==> config.mk <==
export PLATFORM = asap7
export DESIGN_NAME = gemm_result_drain
export DESIGN_NICKNAME = d
export VERILOG_FILES = /design/src/rtl/gemm_result_drain.sv
export SDC_FILE = /design/constraint.sdc
export NUM_CORES = 1
export LEC_CHECK = 0
export BUFFER_PORTS_ARGS = -buffer_cell BUFx4_ASAP7_75t_R
export CAP_MARGIN = 0
export CORE_MARGIN = 1
export CORE_UTILIZATION = 45
export CORNER = BC
export CTS_BUF_LIST = BUFx8_ASAP7_75t_R
export CTS_CLUSTER_SIZE = 8
export DETAILED_ROUTE_END_ITERATION = 8
export PLACE_DENSITY_LB_ADDON = 0.25
export SLEW_MARGIN = 30
export SYNTH_ARGS = -nofsm -noshare
export SYNTH_HDL_FRONTEND = slang
export SYNTH_SLANG_ARGS = --single-unit
export TNS_END_PERCENT = 20
==> constraint.sdc <==
# times in ps, capacitances in fF
create_clock -name clock -period 410 [get_ports clock]
set_input_delay 20.5 -clock clock [delete_from_list [all_inputs] [get_ports clock]]
set_output_delay 20.5 -clock clock [all_outputs]
set_load 5 [all_outputs]
==> src/rtl/gemm_result_drain.sv <==
// Result drain buffer between the GEMM MAC array and a ready/valid consumer.
// Circular FIFO with drop-on-full overflow flag and output tile framing (out_last).
module gemm_result_drain #(
   parameter int C_DATA_WIDTH = 32,
   parameter int C_DEPTH      = 16,
   parameter int C_TILE_LEN   = 16
) (
   input  logic                      clock,
   input  logic                      reset,
   input  logic [C_DATA_WIDTH-1:0]   in_data,
   input  logic                      in_valid,
   output logic [C_DATA_WIDTH-1:0]   out_data,
   output logic                      out_valid,
   input  logic                      out_ready,
   output logic                      out_last,
   output logic [$clog2(C_DEPTH):0]  level,
   output logic                      overflow
);

   localparam int AW = $clog2(C_DEPTH);
   localparam int TW = (C_TILE_LEN > 1) ? $clog2(C_TILE_LEN) : 1;
   localparam logic [TW-1:0] TILE_MAX = TW'(C_TILE_LEN - 1);
   localparam logic [AW:0]   LVL_FULL = (AW + 1)'(C_DEPTH);

   logic [C_DATA_WIDTH-1:0] mem_q [C_DEPTH];

   logic [AW-1:0] wr_ptr_q, wr_ptr_d;
   logic [AW-1:0] rd_ptr_q, rd_ptr_d;
   logic [AW:0]   level_q, level_d;
   logic [TW-1:0] tile_cnt_q, tile_cnt_d;
   logic          overflow_q, overflow_d;

   logic full;
   logic pop;
   logic push;

   always_comb begin
      full = (level_q == LVL_FULL);
      pop  = (level_q != '0) && out_ready;
      // A full buffer still accepts a word when a pop frees a slot on the same edge.
      push = in_valid && (!full || pop);
   end

   always_comb begin
      wr_ptr_d   = wr_ptr_q;
      rd_ptr_d   = rd_ptr_q;
      level_d    = level_q;
      tile_cnt_d = tile_cnt_q;
      overflow_d = overflow_q;

      if (push) begin
         wr_ptr_d = wr_ptr_q + AW'(1);
      end
      if (pop) begin
         rd_ptr_d = rd_ptr_q + AW'(1);
         if (tile_cnt_q == TILE_MAX) begin
            tile_cnt_d = '0;
         end else begin
            tile_cnt_d = tile_cnt_q + TW'(1);
         end
      end

      case ({push, pop})
         2'b10:   level_d = level_q + (AW + 1)'(1);
         2'b01:   level_d = level_q - (AW + 1)'(1);
         default: level_d = level_q;
      endcase

      if (in_valid && !push) begin
         overflow_d = 1'b1;
      end
   end

   always_ff @(posedge clock or posedge reset) begin
      if (reset) begin
         wr_ptr_q   <= '0;
         rd_ptr_q   <= '0;
         level_q    <= '0;
         tile_cnt_q <= '0;
         overflow_q <= 1'b0;
      end else begin
         wr_ptr_q   <= wr_ptr_d;
         rd_ptr_q   <= rd_ptr_d;
         level_q    <= level_d;
         tile_cnt_q <= tile_cnt_d;
         overflow_q <= overflow_d;
      end
   end

   // Storage carries no reset so it maps onto plain RAM; stale words are unreachable after reset.
   always_ff @(posedge clock) begin
      if (push && !reset) begin
         mem_q[wr_ptr_q] <= in_data;
      end
   end

   always_comb begin
      out_valid = (level_q != '0);
      out_data  = mem_q[rd_ptr_q];
      out_last  = out_valid && (tile_cnt_q == TILE_MAX);
      level     = level_q;
      overflow  = overflow_q;
   end

endmodule
==> summary.txt <==
Routing
  – Final ANT Viol Nets: 0
  – Drt wl/cell: 2.831 µm
  – Final WL: 9149 µm
  – Residual DRC count: 0
  – DR vias/cell: 8.354
  – DR iter-0 viols: between 500 and 600
  – Via count: 27,000
  – Detailed Routing Iterations Pass 1: 4

STA
  – Maximum clock rate: between 2 and 2.5 GHz
  – Setup TNS: 0 ps
  – Slew Limit Fails: 0
  – Final worst path period share: between 90% and 100%
  – Relative slew slack: 18.17%
  – Worst Tran Pin Value: 261.9 ps
  – Endpoints failing setup: 0
  – PnR worst setup slack: between 2 and 3 ps
  – Tmin final: 407.4 ps
  – Clock Skew: around 4.4 ps
  – Worst hold margin: 6.419 ps
  – Final hold vios: 0
  – RSZ-0062 raised after global routing: false

Worst setup path
  – Crit path from: rd_ptr_q[1]$_DFFE_PP0P_
  – CP cell instances: BUFx24, OA211x2, OA33x2, AND2x2, BUFx4
  – Crit-path slowest cell: DFFASRHQNx1
  – WP buf/inv: 2
  – Reg2Reg Launch Point: level[3]$_DFFE_PP0P_
  – Worst-path maximum fanout: 126
  – Worst reg-to-reg path cell count: 5
  – Critical path's top delay family: flip-flops
  – CP Capture Type: output pin
  – Arr. time, crit path: ~390 ps
  – WP depth: 5
  – Setup crit start kind: flip-flop
  – CP Data Required Time: 390 ps
  – Largest stage delay, worst path: 87 ps
  – Crit path kind: reg2out

Power and ir drop
  – IR drop worst, VDD: just under 10 mV
  – Power Dens Cells: roughly 30,000 nW/µm²
  – Leakage dissipation: 217.8 nW
  – Overall Power: 11.65 mW

Cells and area
  – N_diodes: 0
  – Post-route cell area: 391.6 µm²
  – Commonest non-fill, non-tap cell in the layout: AO21x1
  – Core Util, Final: around 48%
  – Share of layout cells above drive strength 1: 22.90%
  – Synth-to-layout area growth: 5.707%
  – Final net count: ~3,000
  – Final cell count without fillers: 3,232
  – Commonest non-fill, non-tap cells in the layout: AO21x1 (514), DFFHQNx1 (512), INVx1 (408)

Die
  – Num rows: 105
  – DIE AREA: between 900 and 1000 µm²
  – Die width: between 30 and 40 µm
  – Core Area: slightly above 800 µm²
  – Die Ht: ~30 µm
  – Num ports: between 70 and 80
  – Starting Density: between 40% and 50%

Placed design
  – Pre-CTS WS: 107.2 ps
  – Final RePlAce weighted congestion: 0.5509
  – Dpl cells: 3,055
  – Area after DPL: 370.6 µm²
  – Post-DP HPWL: 4730 µm
  – IO Port Bufs: 75

Global routing
  – All-Layer GR Usage: 11.57%
  – Gr ovfl total: 0
  – Pin count of the biggest net entering global routing: 133
  – First-pass GRT wire length: between 10,000 and 15,000 µm
  – Vias in the first global route: 24,250

Synth
  – Synthesized area: around 370 µm²
  – Post-synth top area share: 40.30%
  – Synth area leaders: DFFHQNx1 (40%), AOI21x1 (12%), AO21x1 (12%)
  – Yosys reg bits: 530
  – Post-Syn Area per Cell: 0.1256 µm²
  – Syn Inst Count: roughly 3,000
  – Asr flop ratio synth: 3.396%
  – Yosys Warn Count: 1
  – Synth Flop Type: DFFHQNx1
  – Sequential fraction of the synthesis area: 42.14%
  – Synth unique cells: 27
  – Area leader, netlist: DFFHQNx1

CTS
  – Worst-path clk slew: 11 ps
  – Post_cts resized: 0
  – Clock Sinks: 530
  – Longest Clk Path Bufs: 3
  – CTS root buffer: BUFx8
  – TritonCTS clock tree: built
  – Later-pin clock latency in the skew report: just under 70 ps
  – Post-CTS Hold Fix Bufs: 88
  – CTS H-tree lvls: 3
  – Postcts setup bufs: 0
  – Num CTS Buffers: 76

Worst hold path
  – Hold crit path type: in2reg
  – Hold Path Cell Cnt: 4
  – Hold_sp: in_valid

Run status
  – Status: completed

Job
  – Max cap viols: 0
cell families (layout without fill, tap and decap cells):
logic type | Yosys count | after routing | share of synthesized area (%)
adders and majority gates | 2 | 2 | 0.1102
AOI/OAI and AO/OA | 1233 | 1233 | 35.39
xor gates and xnor gates | 8 | 8 | 0.3463
buffers and inverters | 701 | 703 | 10.70
DFF | 530 | 530 | 42.14
and+or+nand+nor | 475 | 475 | 11.30
other | 1 | 18 | 0.01181
final cells by class:
cell class	instances	area (µm²)
fill	4056	419.8
multi-input combinational	1718	174.7
sequential	530	156.1
timing repair buffer	210	20.05
inverter	404	17.69
clock buffer	80	14.00
tap	263	7.669
tie	18	0.7873
clock inverter	9	0.5978
metal layers:
metal | vias to the layer above | track usage (%) | wire length, µm
M1 | 10020 | - | -
M2 | 15160 | 26.98 | 3436
M3 | 1634 | 24.71 | 4664
M4 | 188 | 2.140 | 855
M5 | 2 | 2.138 | 191
M6 | 0 | 0 | 0
M7 | - | 0 | 0
state kept, by name, summed over array words and instances, names as in the netlist:
register    cells
mem_q         512
level           5
rd_ptr_q        4
tile_cnt_q      4
wr_ptr_q        4
overflow        1
where the power goes:
| part | internal, mW | switching [mW] | total [mW] |
|---|---|---|---|
| logic | 2.75 | 2.70 | 5.45 |
| registers | 3.79 | 0.813 | 4.60 |
| clock network | 0.886 | 0.710 | 1.60 |
path summary, 6_finish.rpt:
kind	endpoint	slack, ps
worst max-delay path	out_data[8]	3
worst min-delay path	wr_ptr_q[0]$_DFFE_PP0P_	6
worst max register to register	mem_q[2][15]$_DFFE_PP_	100
worst min register to register	overflow$_DFFE_PP0P_	38
max in group asynchronous	level[4]$_DFFE_PP0P_	381
min in group asynchronous	tile_cnt_q[2]$_DFFE_PP0P_	14
cells in the mapped netlist (2+ instances only):
cell and number:
AND2x2 49, AND3x1 132, AND4x1 9, AO21x1 514
AO221x1 2, AOI211x1 6, AOI21x1 387, BUFx2 274
BUFx3 23, DFFASRHQNx1 18, DFFHQNx1 512, FAx1 2
INVx1 404, NAND2x1 265, NOR2x1 4, OA211x2 256
OA33x2 64, OAI21x1 3, OR2x2 3, OR3x1 6
OR4x1 2, OR5x1 4, XNOR2x2 5, XOR2x2 3
tightest hold or removal path: stages:
cell	delay, ps
BUFx2	10
BUFx4	21
AND3x1	23
NOR2x1	10
Power figures use the tool's default switching activity.
